$ cat config.mk
export PLATFORM = ihp-sg13g2
export DESIGN_NAME = dfx_packet_encap
export DESIGN_NICKNAME = d
export VERILOG_FILES = /design/src/rtl/dfx_packet_encap.sv
export SDC_FILE = /design/constraint.sdc
export NUM_CORES = 1
export LEC_CHECK = 0
export BUFFER_PORTS_ARGS = -buffer_cell sg13g2_buf_2
export CORE_MARGIN = 20
export CORE_UTILIZATION = 39
export DETAILED_ROUTE_END_ITERATION = 7
export GPL_TIMING_DRIVEN = 0
export PLACE_DENSITY = 0.83
export SYNTH_ARGS = -nofsm -noshare
export SYNTH_HDL_FRONTEND = slang
export SYNTH_SLANG_ARGS = --single-unit
$ cat constraint.sdc
create_clock -name clk -period 2.2 [get_ports clk]
set_clock_uncertainty 0.15 [all_clocks]
set_input_delay 0 -clock clk [delete_from_list [all_inputs] [get_ports clk]]
set_output_delay 0 -clock clk [all_outputs]
set_load 0.02 [all_outputs]
$ cat src/rtl/dfx_packet_encap.sv
// dfx_packet_encap: frames DFX source words into header + payload packets for router input port 0.
// Define DFX_ENCAP_CHECKSUM_EN to append an XOR checksum trailer word to every packet.
module dfx_packet_encap #(
  parameter int AURORA_DATA_WIDTH = 64,
  parameter int ADDR_WIDTH        = 10,
  parameter int PAYLOAD_WORDS     = 4,
  parameter int LEN_WIDTH         = 8
) (
  input  logic                         clk,
  input  logic                         rst_n,
  input  logic                         src_valid,
  input  logic [AURORA_DATA_WIDTH-1:0] src_data,
  output logic                         src_ready,
  output logic                         ready_encap_dfx,
  input  logic [8:0]                   header_pkt_send,
  input  logic [ADDR_WIDTH-1:0]        router_dst_addr_send,
  input  logic                         fifo_full,
  output logic                         fifo_wr_en,
  output logic [AURORA_DATA_WIDTH-1:0] fifo_wr_data,
  output logic                         pkt_done,
  output logic                         busy
);
  localparam int CW = $clog2(PAYLOAD_WORDS) + 1;
  localparam logic [CW-1:0] LAST = CW'(PAYLOAD_WORDS - 1);
`ifdef DFX_ENCAP_CHECKSUM_EN
  typedef enum logic [2:0] {IDLE, REQ, WAIT, HDR, PAYLOAD, TRAIL} state_t;
  logic [AURORA_DATA_WIDTH-1:0] r_xor;
`else
  typedef enum logic [2:0] {IDLE, REQ, WAIT, HDR, PAYLOAD} state_t;
`endif
  state_t                       r_state, w_next;
  logic [8:0]                   r_hdr;
  logic [ADDR_WIDTH-1:0]        r_dst;
  logic [CW-1:0]                r_wcnt;
  logic                         r_pkt_done;
  logic                         w_xfer, w_last, w_done;
  logic [AURORA_DATA_WIDTH-1:0] w_hdr_word;
  assign w_hdr_word = {{(AURORA_DATA_WIDTH-9-ADDR_WIDTH-LEN_WIDTH){1'b0}},
                       LEN_WIDTH'(PAYLOAD_WORDS), r_dst, r_hdr};
  assign w_xfer = (r_state == PAYLOAD) && src_valid && !fifo_full;
  assign w_last = w_xfer && (r_wcnt == LAST);
  assign pkt_done = r_pkt_done;
  assign busy = (r_state != IDLE);
  always_comb begin
    w_next = r_state;
    src_ready = 1'b0;
    ready_encap_dfx = 1'b0;
    fifo_wr_en = 1'b0;
    fifo_wr_data = '0;
    w_done = 1'b0;
    case (r_state)
      IDLE: w_next = src_valid ? REQ : IDLE;
      REQ: begin
        ready_encap_dfx = 1'b1;
        w_next = WAIT;
      end
      WAIT: w_next = HDR;
      HDR: begin
        fifo_wr_en = !fifo_full;
        fifo_wr_data = fifo_full ? '0 : w_hdr_word;
        w_next = fifo_full ? HDR : PAYLOAD;
      end
      PAYLOAD: begin
        src_ready = !fifo_full;
        fifo_wr_en = w_xfer;
        fifo_wr_data = w_xfer ? src_data : '0;
`ifdef DFX_ENCAP_CHECKSUM_EN
        w_next = w_last ? TRAIL : PAYLOAD;
`else
        w_next = w_last ? IDLE : PAYLOAD;
        w_done = w_last;
`endif
      end
`ifdef DFX_ENCAP_CHECKSUM_EN
      TRAIL: begin
        fifo_wr_en = !fifo_full;
        fifo_wr_data = fifo_full ? '0 : r_xor;
        w_next = fifo_full ? TRAIL : IDLE;
        w_done = !fifo_full;
      end
`endif
      default: w_next = IDLE;
    endcase
  end
  always_ff @(posedge clk or negedge rst_n) begin
    if (!rst_n) begin
      r_state <= IDLE;
      r_hdr <= '0;
      r_dst <= '0;
      r_wcnt <= '0;
      r_pkt_done <= 1'b0;
`ifdef DFX_ENCAP_CHECKSUM_EN
      r_xor <= '0;
`endif
    end else begin
      r_state <= w_next;
      r_pkt_done <= w_done;
      // controller header registers are stable by the end of WAIT
      if (r_state == WAIT) begin
        r_hdr <= header_pkt_send;
        r_dst <= router_dst_addr_send;
        r_wcnt <= '0;
`ifdef DFX_ENCAP_CHECKSUM_EN
        r_xor <= '0;
`endif
      end
      if (w_xfer) begin
        r_wcnt <= r_wcnt + CW'(1);
`ifdef DFX_ENCAP_CHECKSUM_EN
        r_xor <= r_xor ^ src_data;
`endif
      end
    end
  end
endmodule

==> results of run 1 <==
==> worst paths after layout <==
| kind | from | endpoint | slack, ns | cells past startpoint |
|---|---|---|---|---|
| setup / recovery | r_state[1] | r_hdr[1] | 0.44 | 7 |
| hold / removal | src_valid | pkt_done | 0.05 | 4 |
| setup reg to reg | r_state[1] | r_hdr[1] | 0.44 | 7 |
| hold reg to reg | r_dst[4] | r_dst[4] | 0.17 | 1 |
| max in group asynchronous | rst_n | r_hdr[2] | 1.66 | 3 |
| min in group asynchronous | rst_n | r_wcnt[1] | 0.13 | 3 |
==> area by class of cell <==
cell class                      instances  area [um2]  area share
Timing Repair Buffer                  196        1894      0.3697
Clock buffer                            5       72.58     0.01416
Buffer                                 17       283.0     0.05524
Sequential cell                        26        1274      0.2486
Clock inverter                          2       10.89    0.002125
Inverter                               24       130.6     0.02550
Multi-Input combinational cell        133        1459      0.2847
==> tightest hold or removal path: cells and delay by family <==
kind | cells | cell delay, ns
buffers and inverters | 1 | 0.06
AND/OR/NAND/NOR | 3 | 0.30
==> registers in the layout (all words and copies together), names as in the netlist <==
| register | cells |
|---|---|
| r_state | 3 |
| r_hdr | 9 |
| r_dst | 10 |
| r_wcnt | 3 |
| pkt_done | 1 |
==> synth_stat cells <==
cell type   n
a21oi_1     6
and2_1     46
and3_1      1
and4_1      1
buf_1       5
buf_16      1
buf_2       4
buf_8       7
dfrbpq_1   26
inv_1      24
mux2_1     22
nand2_1     3
nand2b_1    1
nand3_1     1
nand3b_1    1
nand4_1    21
nor2_1      1
nor2_2      1
nor2b_1     3
nor2b_2     2
nor3_1      1
o21ai_1    22
==> cell families (layout without fill, tap and decap cells) <==
| logic type | after synthesis | after routing |
|---|---|---|
| AND/OR/NAND/NOR | 83 | 83 |
| multiplexers | 22 | 22 |
| flip-flops | 26 | 26 |
| AO/OA/AOI/OAI | 28 | 28 |
| buffers and inverters | 41 | 244 |
==> routing by layer <==
| metal | up-vias | part of all wire |
|---|---|---|
| Metal3 | 53 | 0.52 |
| Metal1 | 1093 | - |
| Metal4 | 0 | 0.024 |
| Metal2 | 938 | 0.45 |
| Metal5 | - | 0 |
==> what timing repair did <==
action | 4_1_cts | 5_1_grt
endpoints found under the hold margin | 21 | 0
setup endpoints to repair | 0 | 0
setup buffers | 0 | 0
hold buffers | 21 | 0
gates resized for setup | 0 | 0
==> power by group <==
part           internal, mW  total [mW]  switching (mW)
registers             0.927        1.01          0.0809
clock network        0.0868       0.188           0.101
logic                 0.483       0.919           0.436
total                  1.50        2.12           0.618
==> impl_metrics.ini, run 1 <==
[floorplan]
core_area_um2 = 7762
die-area_um2 = 16850
die_y_um = 129.8
rows = 23
initial_utilization = 0.4053
ioPinCount = 156
die-width_um = 129.8
nWellTaps = 0

[sta]
total_count_of_hold_check_failures_in_the_final_report = 0
timing.hold.ws_ns = 0.04893
slew_viol_final = 0
grt_setup_unrepaired = no
fin_setup_tns_ns = 0
final.period_utilization = 0.8011
layout_min_cycle_time_ns = 1.762
worst_slew_margin_rel = 0.8793
fmaxAchievable_mhz = 567.4
fanout_violations = 0
slew_worst_pin_ns = 0.3027
fin_ws_ns = 0.4376
setup-violations-final = 0

[layout]
number_of_nets_in_the_layout = 490
final_cell_mix = buf_2 (159), and2_1 (46), inv_1 (26), dfrbpq_1 (26), buf_1 (25)
layout.cell_area.non_filler_um2 = 5124
fraction_of_final_layout_cells_with_drive_strength_greater_than_1 = 0.4342
area.growth.synth_to_final_pct = 62.86
finish.cell_count_without_fillers = 403
final_common_cell = buf_2
finish.utilization = 0.6601
insertedDiodeCount = 0
fillers = 388

[clock_tree]
root_buffer = buf_4
clkSlewWorstSetupHoldPaths_ns = 0.05
cts_made_buffers = 5
ctsLongestPathBuffers = 2
clock_sinks = 26
clock_latency_ns = 0.19
tritoncts = done
cts_htree_levels = 2

[grt]
number_of_antenna_violations_at_the_first_check_in_global_routing = 0
metal2_track_demand_over_resource_in_global_routing = 0.1891
maximum_number_of_pins_on_one_net_before_global_route_repair = 9
grt_pass1_wl_um = 15900
grt_most_used_layer = Metal2
grt_use_total = 0.08621
grt_pass1_vias = 2094
grtUsagemetal4 = 0
globalRouteOverflowTotal = 0
global_route.usage.metal3 = 0.1587

[route]
drt-total-wl_um = 10890
route.metal3.wl_um = 5692
routed_wirelength_normalized_by_instance_count_um = 27.02
first_pass_iters = 4
drt-metal2-wl_um = 4934
viasPerCell = 5.171
drt.antenna.violating_nets = 0
vias = 2084
post-route-drc-count = 0
metal4_wirelength_um = 262
initialDrtViolationCount = 166

[worst_setup_path]
cp_data_required_time_ns = 2.13
critPathTopFamily = buffers and inverters
critical_path.n_buffers_inverters = 4
cp-end-kind = register
critPathLaunchType = register
crit_path_frequent_cell = buf_1
setup.worst_path.class = register to register
critical-path-slowest-cell = buf_1
timing.critical_path.arrival_ns = 1.70
path_cells = nor2b_2 > and2_1 > buf_8 > buf_1 > buf_16 > buf_1 > mux2_1
critical_path.max_fanout = 8
largest_stage_delay_worst_path_ns = 0.26

[placed_design]
place_congestion = 0.6603
dpl.cell_count = 375
placed_cell_area_um2 = 4697
dpl_worst_slack_ns = 0.4410
place.detailed.hpwl_um = 9064
portBuffers = 155

[logic_synthesis]
synth-compound-area-share = 0.08074
synth_top_area_frac = 0.4048
synth-warning-count = 1
netlist-cell-type-count = 22
synth.net_count = 287
post_synth_xor_area_fraction = 0
postSynthRegisterBits = 26
yosysSeqAreaShare = 0.4048
dominant_combinational_cell_family_by_area_after_synthesis = simple AND/OR/NAND/NOR gates
synth_mux_area_frac = 0.1269
synth_area_um2 = 3146
synth_top_cell_by_area = dfrbpq_1
top_cells_by_area_synth = dfrbpq_1 (40%), and2_1 (13%), mux2_1 (13%)
syn_avg_cell_area_um2 = 15.73
netlist_instances = 200
simple_gate_fraction_of_synth_area = 0.2561

[flow_run]
max_capacitance_violation_count = 0

[pwr]
p_per_area_nw_per_um2 = 412.8
total_leakage_power_nw = 212.5
vdd.ir_drop.worst_uv = 4072
total_power_mw = 2.115

[hold_path]
hp-class = input pin to register

[run_status]
status = completed
(Power assumes the default switching activity.)
==> inputs of run 2 (changes only) <==
==> constraint.sdc (replaced) <==
create_clock -name clk -period 1.8 [get_ports clk]
set_clock_uncertainty 0.15 [all_clocks]
set_input_delay 0 -clock clk [delete_from_list [all_inputs] [get_ports clk]]
set_output_delay 0 -clock clk [all_outputs]
set_load 0.02 [all_outputs]
==> run 2 against run 1 <==
Flip-flop and latch count unchanged; combinational power rose by 22%; wire length is essentially flat; global-route usage stayed put; critical path type unchanged.
==> impl_metrics.ini, run 2 (synthesis results as in run 1) <==
[sta]
fin_setup_tns_ns = 0
slew_viol_final = 0
setup-violations-final = 0
fanout_violations = 0
fmaxAchievable_mhz = 612.6
slew_worst_pin_ns = 0.2453
layout_min_cycle_time_ns = 1.633
grt_setup_unrepaired = no
total_count_of_hold_check_failures_in_the_final_report = 0
final.period_utilization = 0.9070
worst_slew_margin_rel = 0.9022

[pwr]
internal_power_mw = 1.830
combPwrFrac = 0.435
p_per_area_nw_per_um2 = 504.1
share_seq_of_total_power = 0.477
vdd.ir_drop.worst_uv = 4976
total_leakage_power_nw = 212.6
total_power_mw = 2.584
switchingPower_mw = 0.7540
power.share.switching = 0.2918
clock_power_share = 0.089

[worst_setup_path]
largest_stage_delay_worst_path_ns = 0.25
critical_path.n_buffers_inverters = 4
rrSetupSlack_ns = 0.17
critical_path.max_fanout = 8
r2r_start = r_state[1]
cp_data_required_time_ns = 1.73
setup.worst_path.class = register to register
worst_r2r_path_depth = 7
path_cells = nor2b_2 > and2_1 > buf_8 > buf_2 > buf_16 > buf_1 > mux2_1
critical-path-slowest-cell = dfrbpq_1
timing.critical_path.arrival_ns = 1.57
critPathTopFamily = buffers and inverters
rr_endpoint = r_hdr[1]
critPathLaunchType = register
cp-end-kind = register

[route]
viasPerCell = 5.169
post-route-drc-count = 0
first_pass_iters = 4
vias = 2083
drt.antenna.violating_nets = 0
drt-total-wl_um = 10890
routed_wirelength_normalized_by_instance_count_um = 27.02
initialDrtViolationCount = 162

[hold_path]
worstHoldEndpoint = pkt_done
hp-start = src_valid
hp-class = input pin to register
whs_path_depth = 4

[layout]
finish.cell_count_without_fillers = 403
insertedDiodeCount = 0
largest_register_ffs = 10
area.growth.synth_to_final_pct = 62.92
registers.top_by_ff_count = r_dst
number_of_nets_in_the_layout = 490
final_common_cell = buf_2
layout_top_registers = r_dst: 10 flops, r_hdr: 9 flops
final_cell_mix = buf_2 (160), and2_1 (46), inv_1 (26), dfrbpq_1 (26), buf_1 (24)
fraction_of_final_layout_cells_with_drive_strength_greater_than_1 = 0.4367
layout.cell_area.non_filler_um2 = 5126

[placed_design]
portBuffers = 155
place.detailed.hpwl_um = 9064
dpl.cell_count = 375
placed_cell_area_um2 = 4697
place_congestion = 0.6603

[grt]
metal2_track_demand_over_resource_in_global_routing = 0.1891
grt_use_total = 0.08621
number_of_antenna_violations_at_the_first_check_in_global_routing = 0
global_route.usage.metal3 = 0.1587
grt_pass1_wl_um = 15900
grt_pass1_vias = 2094
globalRouteOverflowTotal = 0
grtUsagemetal4 = 0
maximum_number_of_pins_on_one_net_before_global_route_repair = 9
grt_most_used_layer = Metal2

[clock_tree]
clkSlewWorstSetupHoldPaths_ns = 0.05
cts.repair_timing.setup_buffer_count = 0
cts_htree_levels = 2
clock_latency_ns = 0.19
cts_made_buffers = 5
root_buffer = buf_4
tritoncts = done
ctsLongestPathBuffers = 2
clock_sinks = 26

[floorplan]
die_y_um = 129.8
die-width_um = 129.8
rows = 23
ioPinCount = 156
core_area_um2 = 7762
die-area_um2 = 16850
initial_utilization = 0.4053
nWellTaps = 0

[run_status]
status = completed

[flow_run]
max_capacitance_violation_count = 0
## run 2: cell types whose count changed in the layout (fill, tap and decap cells not counted)
cell,before,now
buf_2,159,160
buf_1,25,24
## run 2: final cells by class
cell class / count / area [um2]
Fill cell: 387 / 2636
Timing Repair Buffer: 196 / 1896
Buffer: 17 / 283.0
Inverter: 24 / 130.6
Clock buffer: 5 / 72.58
Sequential cell: 26 / 1274
Multi-Input combinational cell: 133 / 1459
Clock inverter: 2 / 10.89
## run 2: worst max path at each step
stage / from / end / slack (ns) / cells after the start
floorplan: r_state[1] / r_dst[3] / 0.73 / 5
global placement: r_state[1] / r_dst[6] / 0.67 / 5
detailed placement: r_state[1] / r_dst[6] / 0.04 / 7
CTS: r_state[1] / r_hdr[1] / 0.03 / 7
global route: r_state[1] / r_dst[8] / 0.07 / 7
finish: r_state[1] / r_hdr[1] / 0.17 / 7
## run 2: power groups by stage
stage / clock [mW] / combinational [mW] / sequential [mW]
4_1_cts: 0.237 / 1.11 / 1.23
3_5_place_dp: 0 / 1.07 / 1.24
3_3_place_gp: 0 / 0.988 / 1.23
5_1_grt: 0.260 / 1.20 / 1.25
2_1_floorplan: 0 / 0.727 / 1.21
6_report: 0.229 / 1.12 / 1.23
## run 2: routing by layer
layer	routed length, um	up-vias
Metal5	0	-
Metal1	-	1092
Metal3	5685	55
Metal4	281	0
Metal2	4922	936
## run 2: per-stage QoR
| stage | setup WS [ns] | hold slack, ns | util |
|---|---|---|---|
| final | 0.1675 | 0.04895 | 0.6604 |
| after global placement | 0.6675 | 0.03816 | 0.5865 |
| after CTS | 0.02748 | 0.04233 | 0.6601 |
| after floorplan | 0.7305 | -0.09153 | - |
| after global routing | 0.07151 | 0.04706 | 0.6604 |
| after detailed placement | 0.04105 | 0.03990 | 0.6052 |
## run 2: repair_timing
| item | 4_1_cts | 5_1_grt |
|---|---|---|
| endpoints found under the hold margin | 21 | 0 |
| hold buffers | 21 | 0 |
| endpoints found under the setup margin | 0 | 8 |
| resized for setup | 0 | 1 |
## run 2: worst min-delay path: cells and delay by family
kind          cells  cell delay, ns
buf+inv           1            0.06
simple gates      3            0.30
==> inputs of run 3 (changes only) <==
--- a/config.mk
+++ b/config.mk
@@ -5,12 +5,13 @@
 export SDC_FILE = /design/constraint.sdc
 export NUM_CORES = 1
 export LEC_CHECK = 0
+export ABC_AREA = 1
 export BUFFER_PORTS_ARGS = -buffer_cell sg13g2_buf_2
 export CORE_MARGIN = 20
 export CORE_UTILIZATION = 39
 export DETAILED_ROUTE_END_ITERATION = 7
 export GPL_TIMING_DRIVEN = 0
-export PLACE_DENSITY = 0.83
+export PLACE_DENSITY = 0.84
 export SYNTH_ARGS = -nofsm -noshare
 export SYNTH_HDL_FRONTEND = slang
 export SYNTH_SLANG_ARGS = --single-unit
==> run 3 against run 2 <==
Non-clock buffer count down 3; cell count increased by 3.7%; sequential power fell by 6%; clock-buffer cell count did not move; synthesized cell count is 8.0% higher; maximum frequency about the same; setup slack about the same; wire length decreased by 3.1%; highest routed layer unchanged.
==> impl_metrics.ini, run 3 <==
[route]
post-route-drc-count = 0
vias = 2031
initialDrtViolationCount = 79
drt-metal2-wl_um = 5470
first_pass_iters = 4
drt-total-wl_um = 10550
metal4_wirelength_um = 398
route.metal3.wl_um = 4678
drt.antenna.violating_nets = 0
routed_wirelength_normalized_by_instance_count_um = 25.23
viasPerCell = 4.859

[floorplan]
die-width_um = 128.2
ioPinCount = 156
rows = 22
core_area_um2 = 7305
die-area_um2 = 16430
initial_utilization = 0.4151
die_y_um = 128.2
nWellTaps = 0

[clock_tree]
clock_latency_ns = 0.19
cts_made_buffers = 5
tritoncts = done
ctsLongestPathBuffers = 2
cts_htree_levels = 2
root_buffer = buf_4
clock_sinks = 26
clkSlewWorstSetupHoldPaths_ns = 0.05

[worst_setup_path]
critical_path.max_fanout = 8
cp_data_required_time_ns = 1.65
critPathLaunchType = register
timing.critical_path.arrival_ns = 1.48
setup.worst_path.class = register to output port
cp-end-kind = output port

[sta]
grt_setup_unrepaired = no
slew_worst_pin_ns = 0.2283
fin_setup_tns_ns = 0
fmaxAchievable_mhz = 612.4
total_count_of_hold_check_failures_in_the_final_report = 0
fanout_violations = 0
final.period_utilization = 0.9072
timing.hold.ws_ns = 0.05964
setup-violations-final = 0
slew_viol_final = 0
worst_slew_margin_rel = 0.9090
fin_ws_ns = 0.1671
layout_min_cycle_time_ns = 1.633

[layout]
largest_register_ffs = 10
area.growth.synth_to_final_pct = 65.65
final_common_cell = buf_2
layout_top_registers = r_dst: 10 flops, r_hdr: 9 flops
insertedDiodeCount = 0
fillers = 364
number_of_nets_in_the_layout = 505
registers.top_by_ff_count = r_dst
final_cell_mix = buf_2 (163), inv_1 (29), nand2_1 (27)
fraction_of_final_layout_cells_with_drive_strength_greater_than_1 = 0.4809

[logic_synthesis]
syn_avg_cell_area_um2 = 14.04
top_cells_by_area_synth = dfrbpq_1 (42%), nor2b_2 (8.0%), nor2b_1 (7.5%)
netlist-cell-type-count = 22
synth_top_cells_by_count = inv_1 (27), nand2_1 (27), dfrbpq_1 (26)
synth_area_um2 = 3032
synth_top_cell_by_area = dfrbpq_1
yosysSeqAreaShare = 0.4201
netlist_instances = 216
synth.net_count = 303
synth-warning-count = 1
postSynthRegisterBits = 26
most_frequently_used_flop_master_after_synthesis = dfrbpq_1
synth_top_area_frac = 0.4201

[pwr]
power.share.switching = 0.2996
clock_power_share = 0.100
share_seq_of_total_power = 0.508
p_per_area_nw_per_um2 = 454.2
total_leakage_power_nw = 189.8
vdd.ir_drop.worst_uv = 4266
switchingPower_mw = 0.6834
internal_power_mw = 1.597
combPwrFrac = 0.392

[grt]
number_of_antenna_violations_at_the_first_check_in_global_routing = 0
globalRouteOverflowTotal = 0
grt_pass1_wl_um = 14850
maximum_number_of_pins_on_one_net_before_global_route_repair = 9
grt_use_total = 0.08462
grt_pass1_vias = 2047

[placed_design]
portBuffers = 155
dpl_worst_slack_ns = 0.2948
place_congestion = 0.6304
place.detailed.hpwl_um = 8740

[hold_path]
hp-class = input pin to output port

[flow_run]
max_capacitance_violation_count = 0

[run_status]
status = completed
[run 3: cell count changes in the layout (fill, tap and decap cells not counted), moves of 13 or more]
cell | before | now
nor2b_2 | 2 | 19
and2_1 | 46 | 0
mux2_1 | 22 | 0
nor2_1 | 1 | 21
nand2_1 | 3 | 27
nor2b_1 | 3 | 25
a21oi_1 | 6 | 19
nand4_1 | 21 | 1
[run 3: layout make-up]
class / instances / area (um2) / share of cell area
Buffer: 15 / 268.5 / 0.05347
Clock buffer: 5 / 72.58 / 0.01445
Inverter: 29 / 165.1 / 0.03288
Clock inverter: 2 / 10.89 / 0.002168
Multi-Input combinational cell: 146 / 1325 / 0.2637
Sequential cell: 26 / 1274 / 0.2536
Timing Repair Buffer: 195 / 1907 / 0.3797
[run 3: per-stage QoR]
step / power, mW / utilization / cells / area [um2]
CTS: 2.284 / 0.6873 / 418 / 5020
floorplan: 1.665 / - / 216 / 3032
detailed placement: 2.011 / 0.6244 / 388 / 4561
finish: 2.281 / 0.6875 / 418 / 5022
global route: 2.400 / 0.6875 / 418 / 5022
global placement: 1.944 / 0.6076 / 371 / 4438
[run 3: path summary, 6_finish.rpt]
| path | from | to | slack, ns | cells after the start |
|---|---|---|---|---|
| max | r_state[2] | fifo_wr_data[23] | 0.17 | 10 |
| min | src_data[48] | fifo_wr_data[48] | 0.06 | 3 |
| max reg2reg | r_state[2] | r_wcnt[1] | 0.46 | 9 |
| min reg2reg | r_dst[3] | r_dst[3] | 0.15 | 2 |
| max in group asynchronous | rst_n | r_hdr[3] | 0.60 | 5 |
| min in group asynchronous | rst_n | r_state[2] | 0.35 | 3 |
[run 3: kinds of logic (layout without fill, tap and decap cells)]
family,Yosys count,count (layout),synth area share
buf+inv,44,246,0.1430
flops,26,26,0.4201
compound gates,43,43,0.1305
simple gates,103,103,0.3064
[run 3: worst max-delay path, cell delays in order (launching register included)]
cell and delay [ns]:
dfrbpq_1 0.22, inv_2 0.05, nor3_2 0.12, nand3_1 0.11, buf_4 0.11, buf_8 0.08
buf_2 0.14, buf_16 0.10, buf_1 0.17, nor2b_2 0.08, buf_2 0.12
[run 3: power by group through the flow]
stage,registers [mW],clock network [mW],logic (mW)
6_report,1.16,0.228,0.893
5_1_grt,1.17,0.251,0.976
4_1_cts,1.16,0.231,0.892
3_5_place_dp,1.17,0,0.841
3_3_place_gp,1.16,0,0.780
2_1_floorplan,1.16,0,0.507
[run 3: routing by layer]
layer   part of all wire  up-vias  track usage
Metal2              0.52      887       0.2066
Metal5                 0        -            0
Metal1                 -     1097            -
Metal3              0.44       47       0.1344
Metal4             0.038        0     0.006985
[run 3: repair_timing]
action	in CTS	in global routing
endpoints found under the setup margin	0	16
setup buffers	0	0
endpoints found under the hold margin	26	0
hold buffers	23	0
resized for setup	0	1
